`src/rtl/control_unit.sv`:
```
// control_unit: multicycle Moore control FSM for the O9 processor.
// Sequences fetch, decode, execute, memory and write-back, and drives the
// datapath strobes for the current state. While reset is low, every output
// is forced to zero so that no write strobe can fire.
module control_unit (
  input  logic       clk,
  input  logic       reset,
  input  logic [5:0] opCode,
  output logic       PCWriteCond,
  output logic       PCWrite,
  output logic       IorD,
  output logic       MemRead,
  output logic       MemWrite,
  output logic       MemtoReg,
  output logic       IRWrite,
  output logic       ALUSrcA,
  output logic       RegWrite,
  output logic       RegDst,
  output logic [1:0] PCSource,
  output logic [1:0] ALUSrcB,
  output logic [1:0] ALUOp,
  output logic       instr_done,
  output logic       illegal_op,
  output logic [3:0] state
);

  localparam logic [5:0] OP_RTYPE = 6'b000000;
  localparam logic [5:0] OP_LW    = 6'b100011;
  localparam logic [5:0] OP_SW    = 6'b101011;
  localparam logic [5:0] OP_BEQ   = 6'b000100;
  localparam logic [5:0] OP_J     = 6'b000010;
  localparam logic [5:0] OP_ADDI  = 6'b001000;

  typedef enum logic [3:0] {
    FETCH0    = 4'd0,
    FETCH1    = 4'd1,
    DECODE    = 4'd2,
    MEM_ADDR  = 4'd3,
    MEM_READ  = 4'd4,
    MEM_WB    = 4'd5,
    MEM_WRITE = 4'd6,
    R_EXEC    = 4'd7,
    R_WB      = 4'd8,
    BRANCH    = 4'd9,
    JUMP      = 4'd10,
    I_EXEC    = 4'd11,
    I_WB      = 4'd12
  } state_t;

  state_t state_q, state_d;

  // State register; a low reset on any rising edge returns to FETCH0.
  always_ff @(posedge clk) begin
    if (!reset) state_q <= FETCH0;
    else        state_q <= state_d;
  end

  // Next-state and Moore outputs; reset low overrides everything with zeros.
  always_comb begin
    state_d     = FETCH0;
    PCWriteCond = 1'b0;
    PCWrite     = 1'b0;
    IorD        = 1'b0;
    MemRead     = 1'b0;
    MemWrite    = 1'b0;
    MemtoReg    = 1'b0;
    IRWrite     = 1'b0;
    ALUSrcA     = 1'b0;
    RegWrite    = 1'b0;
    RegDst      = 1'b0;
    PCSource    = 2'b00;
    ALUSrcB     = 2'b00;
    ALUOp       = 2'b00;
    instr_done  = 1'b0;
    illegal_op  = 1'b0;
    state       = state_q;

    case (state_q)
      FETCH0: begin
        MemRead = 1'b1;
        state_d = FETCH1;
      end
      FETCH1: begin
        MemRead = 1'b1;
        IRWrite = 1'b1;
        ALUSrcB = 2'b01;
        PCWrite = 1'b1;
        state_d = DECODE;
      end
      DECODE: begin
        ALUSrcB = 2'b11;
        case (opCode)
          OP_LW, OP_SW: state_d = MEM_ADDR;
          OP_RTYPE:     state_d = R_EXEC;
          OP_BEQ:       state_d = BRANCH;
          OP_J:         state_d = JUMP;
          OP_ADDI:      state_d = I_EXEC;
          default: begin
            state_d    = FETCH0;
            illegal_op = 1'b1;
            instr_done = 1'b1;
          end
        endcase
      end
      MEM_ADDR: begin
        ALUSrcA = 1'b1;
        ALUSrcB = 2'b10;
        if (opCode == OP_LW)      state_d = MEM_READ;
        else if (opCode == OP_SW) state_d = MEM_WRITE;
        else                      state_d = FETCH0;
      end
      MEM_READ: begin
        MemRead = 1'b1;
        IorD    = 1'b1;
        state_d = MEM_WB;
      end
      MEM_WB: begin
        MemtoReg   = 1'b1;
        RegWrite   = 1'b1;
        instr_done = 1'b1;
      end
      MEM_WRITE: begin
        MemWrite   = 1'b1;
        IorD       = 1'b1;
        instr_done = 1'b1;
      end
      R_EXEC: begin
        ALUSrcA = 1'b1;
        ALUOp   = 2'b10;
        state_d = R_WB;
      end
      R_WB: begin
        RegDst     = 1'b1;
        RegWrite   = 1'b1;
        instr_done = 1'b1;
      end
      BRANCH: begin
        ALUSrcA     = 1'b1;
        ALUOp       = 2'b01;
        PCWriteCond = 1'b1;
        PCSource    = 2'b01;
        instr_done  = 1'b1;
      end
      JUMP: begin
        PCWrite    = 1'b1;
        PCSource   = 2'b10;
        instr_done = 1'b1;
      end
      I_EXEC: begin
        ALUSrcA = 1'b1;
        ALUSrcB = 2'b10;
        state_d = I_WB;
      end
      I_WB: begin
        RegWrite   = 1'b1;
        instr_done = 1'b1;
      end
      default: begin
        state_d = FETCH0;
      end
    endcase

    if (!reset) begin
      PCWriteCond = 1'b0;
      PCWrite     = 1'b0;
      IorD        = 1'b0;
      MemRead     = 1'b0;
      MemWrite    = 1'b0;
      MemtoReg    = 1'b0;
      IRWrite     = 1'b0;
      ALUSrcA     = 1'b0;
      RegWrite    = 1'b0;
      RegDst      = 1'b0;
      PCSource    = 2'b00;
      ALUSrcB     = 2'b00;
      ALUOp       = 2'b00;
      instr_done  = 1'b0;
      illegal_op  = 1'b0;
      state       = 4'd0;
    end
  end

endmodule

```
`config.mk`:
```
export PLATFORM = asap7
export DESIGN_NAME = control_unit
export DESIGN_NICKNAME = d
export VERILOG_FILES = /design/src/rtl/control_unit.sv
export SDC_FILE = /design/constraint.sdc
export NUM_CORES = 1
export LEC_CHECK = 0
export ABC_CLOCK_PERIOD_IN_PS = 200
export BUFFER_PORTS_ARGS = -buffer_cell BUFx2_ASAP7_75t_R
export CAP_MARGIN = 0
export CORE_ASPECT_RATIO = 0.9
export CORE_MARGIN = 1
export CORE_UTILIZATION = 48
export CORNER = BC
export DETAILED_ROUTE_END_ITERATION = 8
export PLACE_DENSITY = 0.81
export SETUP_SLACK_MARGIN = 40.0
export SKIP_LAST_GASP = 1
export SYNTH_ARGS = -nofsm -noshare
export SYNTH_HDL_FRONTEND = slang
export SYNTH_SLANG_ARGS = --single-unit
```
`constraint.sdc`:
```
# times in ps, capacitances in fF
create_clock -name clk -period 200 [get_ports clk]
set_clock_uncertainty 5 [all_clocks]
set_input_delay 10 -clock clk [delete_from_list [all_inputs] [get_ports clk]]
set_output_delay 10 -clock clk [all_outputs]
set_load 1 [all_outputs]
```
# == Yosys cells after proc, flatten, opt, wreduce, memory -nomap -nowiden ==
# Cells that the tools add are included.
# op_classes
div,0
reduce_logical,11
n_addsub,0
mux,36
mul,0
bitwise_logic,0
eq_ne,17
shifts,0
n_lt_le_gt_ge,0
# ops
operator,count
$pmux 4 s7,1
$mux 1,24
$eq 4x4->1 const B,5
$pmux 4 s5,1
$eq 4x3->1 const B,4
$eq 6x6->1 const B,2
$reduce_or 6->1,2
$eq 4x2->1 const B,2
$pmux 2 s2,2
$reduce_or 2->1,4
$eq 6x2->1 const B,1
$eq 6x3->1 const B,1
$eq 6x4->1 const B,1
$logic_not 6->1,1
$mux 2,3
$mux 3,2
$pmux 2 s3,1
$reduce_or 3->1,2
$eq 4x1->1 const B,1
$logic_not 4->1,1
$mux 4,1
$reduce_or 4->1,1
$pmux 1 s2,1
# totals
mem_bits_ro,0
reg_bits,4
latchBits,0
mem_count,0
ramBits,0
wordCells,65

# == Depth between registers and ports, before layout ==
# Gate-level depths: netlist of the first run.
# depth
ltp_word,5
depth_mapped,5
ltp_nobuf,4

# == Worst setup path before layout of the first run ==
# Ideal clock, no wire load.
# synth_timing
kind,reg2reg
startpoint,reg state_q[3]
endpoint,reg state_q[2]
arrival_time_ps,132.1
t_required_ps,179.9
period_less_slack_ps,152.2
path_slack_ps,47.8
stages_incl_launch_ff,6
path_buffers,1
path_cell_list,DFFHQNx1 -> BUFx3 -> AND2x2 -> AND3x1 -> AND3x1 -> OA31x2
# synth_via
elab_chain_len,2
elab_cells_between_ends,8
cone_classes,eq/ne (6); mux (1); reduce/logical (1)
# synth_rtl
element,line,source
start: declaration,50,"state_t state_q, state_d;"
start signal: assignment,55,else state_q <= state_d;
$eq 4x4->1 (tied with other cells),78,case (state_q)
$pmux 4 s7 (*),78,
# Mark *: on every way between the ends. The rest lies on a longest branch, timed or not.
# A chain may end at the register's enable or synchronous reset.

# == Worst setup path in the final report of the first run ==
# layout_timing
startpoint,reg state_q[1]
endpoint,out instr_done
# layout_via
elab_chain_len,4
elab_cells_between_ends,10
cone_classes,eq/ne (7); mux (2); reduce/logical (1)
# layout_rtl
element,line,source
$eq 4x4->1 or $eq 4x3->1 (tied branches),78,
$reduce_or 6->1 (no line),--,
$pmux 1 s2 (*),78,
$mux 1 (*),163,if (!reset) begin
end: declaration,22,"output logic instr_done,"
# Marks and branches as above.

==> results of run 1 <==
[worst max-delay path, cell delays in order, from the launching register on]
cell and delay (ps):
DFFHQNx2 49, AND2x4 17, OAI21x1 9, OA211x2 28
AO32x1 22, BUFx3 13
[layout by cell type (no fill, tap or decap)]
| cell type | n |
|---|---|
| OA21x2 | 3 |
| AND3x4 | 1 |
| INVx3 | 1 |
| INVx2 | 2 |
| BUFx6f | 5 |
| AO32x1 | 4 |
| OR2x2 | 4 |
| INVx1 | 3 |
| AND4x1 | 1 |
| OAI21x1 | 2 |
| OR3x2 | 1 |
| OA31x2 | 1 |
| DFFHQNx1 | 1 |
| AND3x1 | 14 |
| NOR2x1 | 3 |
| AO21x1 | 6 |
| NAND3x1 | 2 |
| AND4x2 | 1 |
| AND2x2 | 6 |
| NAND2x1 | 1 |
| XOR2x2 | 3 |
| AOI21x1 | 2 |
| BUFx2 | 24 |
| AND2x4 | 7 |
| BUFx3 | 22 |
| OA211x2 | 4 |
| DFFHQNx2 | 3 |
| OR4x1 | 1 |
[metrics by stage]
| stage | util (%) | hold slack [ps] | total power [W] | worst slack, ps | instance area, µm² |
|---|---|---|---|---|---|
| 6_report | 83.2 | 5.12 | 0.000135 | 21.2 | 14.1 |
| 5_1_grt | 83.2 | 5.80 | 0.000139 | 17.2 | 14.1 |
| 4_1_cts | 78.0 | 6.07 | 0.000125 | 23.5 | 13.2 |
| 3_5_place_dp | 68.1 | 30.3 | 0.0000860 | 35.3 | 11.5 |
| 3_3_place_gp | 68.1 | 30.3 | 0.0000855 | 37.1 | 11.5 |
| 2_1_floorplan | - | 11.9 | 0.0000716 | 47.8 | 8.92 |
[logic make-up (layout without fill, tap and decap cells)]
logic type,Yosys count,in the layout
and+or+nand+nor,42,42
AOI/OAI and AO/OA,22,22
buffers and inverters,14,57
DFF,4,4
xor gates and xnor gates,3,3
[cell usage after synthesis]
library cell,number
OA211x2,4
AND4x2,1
BUFx6f,1
OA21x2,3
AND3x1,15
OA31x2,1
AND2x2,13
OR3x2,1
AOI21x1,2
NAND2x1,1
AO32x1,4
BUFx3,1
NOR2x1,3
AND4x1,1
OR2x2,4
AO21x1,6
NAND3x1,2
OAI21x1,2
OR4x1,1
BUFx2,6
DFFHQNx1,4
INVx1,6
XOR2x2,3
[what timing repair did]
action / 4_1_cts / 5_1_grt
gates resized for setup: 15 / 16
pin swaps: 3 / 8
setup endpoints to repair: 18 / 19
setup buffers: 11 / 4
hold endpoints to repair: 0 / 0
[power groups by stage]
stage	sequential, W	combinational [W]	clock [W]
3_5_place_dp	0.0000358	0.0000502	0
6_report	0.0000357	0.0000678	0.0000313
3_3_place_gp	0.0000358	0.0000497	0
2_1_floorplan	0.0000348	0.0000368	0
4_1_cts	0.0000354	0.0000589	0.0000310
5_1_grt	0.0000358	0.0000699	0.0000329
[metal layers]
layer / track usage (%) / part of all wire (%) / routed length (µm) / up-vias
M4: 2.23 / 11 / 28 / 11
M1: - / - / - / 386
M3: 16.6 / 48 / 128 / 75
M5: 2.16 / 3.8 / 10 / 0
M2: 14.4 / 37 / 97 / 500
M6: 0 / 0 / 0 / 0
M7: 0 / 0 / 0 / -
[final cells by class]
cell class / instances / area, µm²
well taps: 28 / 0.816
repair buffers: 48 / 4.18
clock buffers: 3 / 0.219
flip-flops and latches: 4 / 1.21
multi-input cells: 67 / 7.35
inverters: 6 / 0.321
fillers: 73 / 2.84
[final timing paths]
| path | endpoint | slack [ps] | cells after the start |
|---|---|---|---|
| hold reg to reg | state_q[3] | 67 | 3 |
| setup reg to reg | state_q[3] | 37 | 5 |
| setup / recovery | instr_done | 21 | 5 |
| hold / removal | state_q[0] | 5 | 3 |
==> impl_metrics.csv, run 1 <==
group,metric,value,unit
routing,drc,0,
timing,rsz0062_at_grt,"yes",
clock_network,clock_latency,25,ps
timing,finalCriticalPeriod,179,ps
synthesis,synth_xor_area_share,5.39,%
timing,slew_violations,0,
cells_and_area,largest_reg_flops,4,
synthesis,yosys_warnings,1,
timing,period_share,89.4,%
synthesis,yosys-top-cells-area,"AND3x1, DFFHQNx1, AND2x2",
grt,grt_pass1_wl,379,µm
power,p_sw_share,32.4,%
floorplan,initial_core_util,52.7,%
synthesis,synth_comb_area_leader,"simple AND/OR/NAND/NOR gates",
critical_path,startpoint_type,"flip-flop",
floorplan,dieArea,39.9,µm²
timing,setup_tns,0,ps
clock_network,path_clk_slew,7,ps
synthesis,ys_ff_latch,4,
routing,viasPerCell,6.23,
grt,overflow,0,
power,p_clk_share,23.2,%
routing,vias,972,
synthesis,synth-seq-area-share,13.1,%
power,p_switching,0.0000437,W
power,vdd_ir_drop_max,2230,µV
floorplan,fp.dieW,6.54,µm
critical_path,reg2reg_from,"state_q[2]",
routing,dr.pass1.iters,2,
routing,routed_wl,264,µm
cells_and_area,final_nets,138,
clock_network,cts_made_buffers,3,
synthesis,syn_nets,93,
routing,ant_nets,0,
floorplan,die_y,6.09,µm
critical_path,critPathArrivalTime,164,ps
floorplan,io_pins,30,
timing,tightest_slew,35.9,ps
clock_network,htree_levels,1,
routing,drt-wirelength-per-cell,1.69,µm
placed_design,globalplace.congestion,0.461,
clock_network,clock-root-buffer,"BUFx2",
flow_run,cap_viol_max_count,0,
power,cellPowerDensity,9560,mW/mm²
grt,grt_max_degree,14,
cells_and_area,area_growth,58.0,%
cells_and_area,largest_register,"state_q",
synthesis,yosys.area_share.simple,43.6,%
cells_and_area,n_antenna_cell,0,
placed_design,port_buffers,29,
synthesis,post_synth_fa_ha_maj_area_fraction,0,%
timing,finalHoldViolCount,0,
power,pwr-share-seq,26.5,%
synthesis,synth.distinct_cells,23,
floorplan,num_rows,14,
routing,drt_iter0_drc,11,
synthesis,synth_compound_area_share,27.5,%
placed_design,dp_cells,138,
critical_path,critical_path_class,"reg -> out",
synthesis,syn-instance-count,85,
clock_network,cts_hold_buf,0,
timing,fmax,5590,MHz
timing,max_slew_margin,88.8,%
cells_and_area,reg_top3,"state_q (4)",
clock_network,cts.sinks,4,
power,comb_power_share,50.3,%
grt,grt_pass1_vias,887,
cells_and_area,drive_gt1_share,68.8,%
min_path,hp-class,"in -> reg",
cells_and_area,fin_cells,156,
power,p_int,0.0000912,W
critical_path,worst_ep_required_time,185,ps
synthesis,synth_top_area_share,14.7,%
synthesis,syn_avg_cell_area,0.105,µm²
critical_path,endpoint_kind,"primary output",
synthesis,synth_top_area_cell,"AND3x1",
clock_network,clk_path_buf_depth,2,
synthesis,syn_area,8.92,µm²
run_status,status,"finished clean",
min_path,min-delay-start,"opCode[4]",
clock_network,cts_tree,"built",
floorplan,core_area,16.9,µm²
power,p_leak,11.9,nW
placed_design,dp_hpwl,170,µm
timing,setup-violations-final,0,
grt,grt_usage,7.38,%
critical_path,startpoint,"state_q[1]",
critical_path,critPathMaxFanout,4,
Note: power is estimated with default switching activity, not from simulation.
==> run 2: changes to the inputs <==
--- a/config.mk
+++ b/config.mk
@@ -13,6 +13,7 @@
 export CORE_UTILIZATION = 48
 export CORNER = BC
 export DETAILED_ROUTE_END_ITERATION = 8
+export MAX_ROUTING_LAYER = M5
 export PLACE_DENSITY = 0.81
 export SETUP_SLACK_MARGIN = 40.0
 export SKIP_LAST_GASP = 1
==> run 2 against run 1 <==
Effect of this change: combinational power about the same; via count up 3.3%; critical path depth unchanged; cell area down 1.3%.
==> impl_metrics.csv, run 2 (synthesis gave the netlist of run 1 again) <==
group,metric,value,unit
run_status,status,"finished clean",
timing,rsz0062_at_grt,"yes",
cells_and_area,fin_cells,154,
min_path,hp-class,"in -> reg",
routing,top_layer,"M5",
min_path,min-delay-start,"opCode[4]",
cells_and_area,reg_top3,"state_q (4)",
timing,fmax,5540,MHz
floorplan,fp.dieW,6.54,µm
grt,grt_max_degree,14,
routing,drt_iter0_drc,24,
cells_and_area,largest_register,"state_q",
power,power,0.000134,W
floorplan,die_y,6.09,µm
placed_design,placed_area,11.5,µm²
critical_path,startpoint,"state_q[3]",
cells_and_area,final_nets,136,
clock_network,htree_levels,1,
clock_network,cts.sinks,4,
clock_network,clock_latency,25,ps
power,p_sw_share,32.2,%
grt,grt_usage,9.40,%
timing,slew_violations,0,
routing,drc,0,
cells_and_area,area_growth,55.9,%
timing,period_share,90.3,%
power,vdd_ir_drop_max,2450,µV
floorplan,io_pins,30,
critical_path,critical_path_class,"reg -> out",
routing,viasPerCell,6.52,
clock_network,cts_hold_buf,0,
grt,overflow,0,
cells_and_area,n_antenna_cell,0,
critical_path,reg2reg_from,"state_q[2]",
critical_path,critPathMaxFanout,6,
power,pwr-share-seq,26.6,%
routing,vias,1004,
routing,ant_nets,0,
routing,wl_m2,86,µm
timing,tightest_slew,34.8,ps
power,cellPowerDensity,9660,mW/mm²
floorplan,dieArea,39.9,µm²
cells_and_area,n_fill_cell,75,
timing,max_slew_margin,89.1,%
power,p_leak,11.6,nW
routing,m4WireLength,28,µm
timing,finalCriticalPeriod,181,ps
power,p_int,0.0000911,W
power,comb_power_share,50.5,%
power,p_clk_share,22.9,%
floorplan,initial_core_util,52.7,%
grt,grt_pass1_wl,373,µm
cells_and_area,drive_gt1_share,68.3,%
timing,finalHoldViolCount,0,
floorplan,core_area,16.9,µm²
grt,grt_pass1_vias,848,
timing,setup-violations-final,0,
placed_design,port_buffers,29,
critical_path,critPathArrivalTime,166,ps
placed_design,globalplace.congestion,0.495,
critical_path,startpoint_type,"flip-flop",
clock_network,cts_tree,"built",
clock_network,clk_path_buf_depth,2,
routing,routed_wl,261,µm
floorplan,num_rows,14,
routing,drt-wirelength-per-cell,1.69,µm
critical_path,worst_ep_required_time,185,ps
power,p_switching,0.0000433,W
clock_network,path_clk_slew,7,ps
placed_design,dp_hpwl,169,µm
clock_network,clock-root-buffer,"BUFx2",
clock_network,cts_made_buffers,3,
routing,wl_m3,131,µm
cells_and_area,largest_reg_flops,4,
cells_and_area,final_cell_mix,"BUFx2, BUFx3, AND3x1",
placed_design,dp_cells,138,
timing,setup_tns,0,ps
cells_and_area,final_common_cell,"BUFx2",
cells_and_area,fin_area,13.9,µm²
flow_run,cap_viol_max_count,0,
critical_path,endpoint_kind,"primary output",
routing,dr.pass1.iters,2,
[run 2: cell types whose count changed in the layout (fill, tap and decap cells not counted), sizes merged]
cell  change
BUF       -2
[run 2: final cells by class]
| type | instances | area (µm²) | area share, % |
|---|---|---|---|
| Clock buffer | 3 | 0.219 | 1.57 |
| Inverter | 6 | 0.321 | 2.31 |
| Multi-Input combinational cell | 67 | 7.35 | 52.8 |
| Sequential cell | 4 | 1.21 | 8.70 |
| Tap cell | 28 | 0.816 | 5.87 |
| Timing Repair Buffer | 46 | 3.99 | 28.7 |
[run 2: path summary, 6_finish.rpt]
check / end / slack [ps] / cells past startpoint
max: instr_done / 19 / 5
min: state_q[0] / 6 / 3
max reg2reg: state_q[3] / 39 / 5
min reg2reg: state_q[3] / 55 / 2
[run 2: power groups by stage]
stage,Clock [W],Combinational [W],Sequential [W]
floorplan,0,0.0000368,0.0000348
global placement,0,0.0000497,0.0000358
detailed placement,0,0.0000501,0.0000358
CTS,0.0000310,0.0000609,0.0000354
global route,0.0000322,0.0000698,0.0000359
finish,0.0000308,0.0000678,0.0000358
[run 2: worst max-delay path, stage by stage (launching register included)]
cell and delay [ps]:
DFFHQNx1 38, BUFx3 22, OR2x2 20, OA211x2 22, AO32x1 23, BUFx3 14
[run 2: layer usage]
metal	GRT usage [%]	up-vias
M7	-	-
M6	-	0
M5	2.85	0
M4	1.59	15
M3	16.1	84
M2	14.2	523
M1	-	382
[run 2: stage by stage]
stage	utilization, %	hold slack (ps)	setup slack [ps]
2_1_floorplan	-	11.9	47.8
3_3_place_gp	68.1	30.3	37.1
3_5_place_dp	68.1	30.7	35.8
4_1_cts	78.2	6.22	22.7
5_1_grt	82.1	7.13	14.6
6_report	82.1	6.32	19.4
[run 2: repair_timing]
| action | in CTS | in global routing |
|---|---|---|
| pin swaps | 5 | 9 |
| endpoints found under the setup margin | 18 | 18 |
| gates resized for setup | 18 | 12 |
| setup buffers | 9 | 4 |
==> run 3: changes to the inputs <==
--- a/config.mk
+++ b/config.mk
@@ -5,7 +5,7 @@
 export SDC_FILE = /design/constraint.sdc
 export NUM_CORES = 1
 export LEC_CHECK = 0
-export ABC_CLOCK_PERIOD_IN_PS = 200
+export ABC_CLOCK_PERIOD_IN_PS = 181
 export BUFFER_PORTS_ARGS = -buffer_cell BUFx2_ASAP7_75t_R
 export CAP_MARGIN = 0
 export CORE_ASPECT_RATIO = 0.9
@@ -14,7 +14,7 @@
 export CORNER = BC
 export DETAILED_ROUTE_END_ITERATION = 8
 export MAX_ROUTING_LAYER = M5
-export PLACE_DENSITY = 0.81
+export PLACE_DENSITY = 0.76
 export SETUP_SLACK_MARGIN = 40.0
 export SKIP_LAST_GASP = 1
 export SYNTH_ARGS = -nofsm -noshare
==> constraint.sdc (replaced) <==
# times in ps, capacitances in fF
create_clock -name clk -period 181 [get_ports clk]
set_clock_uncertainty 5 [all_clocks]
set_input_delay 9.05 -clock clk [delete_from_list [all_inputs] [get_ports clk]]
set_output_delay 9.05 -clock clk [all_outputs]
set_load 1 [all_outputs]
==> run 3 against run 2 <==
Effect of this change: highest routed layer unchanged; die area is the same; global-route usage grew 0.81 points; core utilization grew 1.4 points; total power grew 21%; clock power grew 51%; the flow now finishes with violations (hold timing, setup timing); clock-buffer cell count grew 1; non-clock buffer count grew 3; via count shrank 4.3%.
==> impl_metrics.csv, run 3 (synthesis gave the netlist of run 1 again) <==
group,metric,value,unit
run_status,status,"finished with violations",
run_status,violations,"hold timing, setup timing",
critical_path,reg2reg_from,"state_q[0]",
grt,grt_usage,10.2,%
timing,finalWorstSetupSlack,-0.105,ps
flow_run,cap_viol_max_count,0,
cells_and_area,drive_gt1_share,68.5,%
grt,grt_pass1_vias,930,
clock_network,cts_tree,"built",
timing,fmax,5520,MHz
critical_path,cpPeakStageDelay,51,ps
power,p_sw_share,32.2,%
clock_network,htree_levels,1,
power,cellPowerDensity,11500,mW/mm²
cells_and_area,n_antenna_cell,0,
timing,setup-violations-final,1,
critical_path,critPathMaxFanout,6,
timing,whs,-0.249,ps
critical_path,crit_chain,"INVx1 > AND2x2 > AND3x1 > OR2x2 > BUFx2",
critical_path,startpoint_type,"flip-flop",
critical_path,endpoint_kind,"primary output",
routing,routed_wl,255,µm
clock_network,cts_made_buffers,3,
routing,wl_m2,101,µm
critical_path,startpoint,"state_q[3]",
critical_path,worst_ep_required_time,167,ps
routing,ant_nets,0,
placed_design,dp_hpwl,169,µm
timing,tightest_slew,32.5,ps
cells_and_area,final_cell_mix,"BUFx2, BUFx3, AND3x1",
placed_design,globalplace.congestion,0.559,
cells_and_area,largest_reg_flops,4,
clock_network,path_clk_slew,11,ps
cells_and_area,final_common_cell,"BUFx2",
timing,finalHoldViolCount,1,
power,comb_power_share,47.6,%
grt,grt_pass1_wl,400,µm
timing,slew_violations,0,
floorplan,num_rows,14,
routing,vias,961,
placed_design,dp_cells,139,
clock_network,clk_path_buf_depth,2,
floorplan,io_pins,30,
clock_network,clock_latency,27,ps
floorplan,dieArea,39.9,µm²
cells_and_area,fin_cells,158,
cells_and_area,final_nets,139,
grt,overflow,0,
timing,finalCriticalPeriod,181,ps
clock_network,cts_hold_buf,0,
placed_design,port_buffers,29,
min_path,hp-class,"in -> reg",
power,p_clk_share,28.6,%
cells_and_area,area_growth,58.5,%
routing,m4WireLength,24,µm
routing,drt_iter0_drc,6,
routing,viasPerCell,6.08,
power,vdd_ir_drop_max,5070,µV
cells_and_area,largest_register,"state_q",
floorplan,core_area,16.9,µm²
clock_network,cts.sinks,4,
floorplan,fp.dieW,6.54,µm
critical_path,critPathArrivalTime,167,ps
power,p_int,0.000110,W
power,p_switching,0.0000525,W
routing,dr.pass1.iters,3,
cells_and_area,reg_top3,"state_q (4)",
min_path,min-delay-start,"opCode[4]",
timing,period_share,100,%
floorplan,die_y,6.09,µm
routing,drt-wirelength-per-cell,1.61,µm
critical_path,critical_path_class,"reg -> out",
critical_path,crit_slowest_cell,"DFFHQNx2",
clock_network,clock-root-buffer,"BUFx2",
power,pwr-share-seq,23.8,%
timing,max_slew_margin,89.8,%
grt,grt_max_degree,14,
timing,rsz0062_at_grt,"yes",
power,p_leak,11.8,nW
routing,wl_m3,119,µm
routing,drc,0,
floorplan,initial_core_util,52.7,%
run 3: repair_timing:
action                                  in CTS  in global routing
pin swaps                                    2                  7
resized for setup                           16                 12
endpoints found under the setup margin      26                 25
setup buffers                               10                  5
run 3: per-layer routing:
layer	part of all wire, %	track usage [%]
M2	40	18.5
M3	47	15.1
M4	9.4	1.70
M5	3.5	2.73
M6	0	-
M7	0	-
run 3: final timing paths:
kind / cells after the start / slack (ps) / to
hold / removal: 3 / -0.2 / state_q[0]
hold reg to reg: 2 / 69 / state_q[0]
setup / recovery: 5 / -0.1 / PCWrite
setup reg to reg: 6 / 22 / state_q[3]
run 3: layout make-up:
| class | count | area (µm²) |
|---|---|---|
| sequential | 4 | 1.21 |
| clock buffer | 4 | 0.292 |
| timing repair buffer | 49 | 4.51 |
| inverter | 6 | 0.321 |
| multi-input combinational | 67 | 7.00 |
| fill | 82 | 2.80 |
| tap | 28 | 0.816 |
run 3: through the flow:
stage	total power [W]	worst slack [ps]	area, µm²	utilization [%]	TNS, ps
floorplan	0.0000806	32.2	9.03	-	0
global placement	0.0000960	21.0	11.7	69.1	0
detailed placement	0.0000961	22.1	11.7	69.1	0
CTS	0.000151	3.39	13.4	78.8	0
global route	0.000167	-4.10	14.1	83.5	-10.4
finish	0.000163	-0.105	14.1	83.5	-0.105
run 3: worst max-delay path: cells and delay by family (launching register included):
| family | cells | cell delay (ps) |
|---|---|---|
| AND/OR/NAND/NOR | 3 | 59 |
| flip-flops | 1 | 51 |
| buffers and inverters | 2 | 30 |
run 3: power groups by stage:
stage	Clock (W)	Sequential (W)	Combinational, W
6_report	0.0000465	0.0000387	0.0000775
5_1_grt	0.0000479	0.0000388	0.0000803
4_1_cts	0.0000458	0.0000386	0.0000667
3_5_place_dp	0	0.0000396	0.0000565
3_3_place_gp	0	0.0000395	0.0000565
2_1_floorplan	0	0.0000391	0.0000415
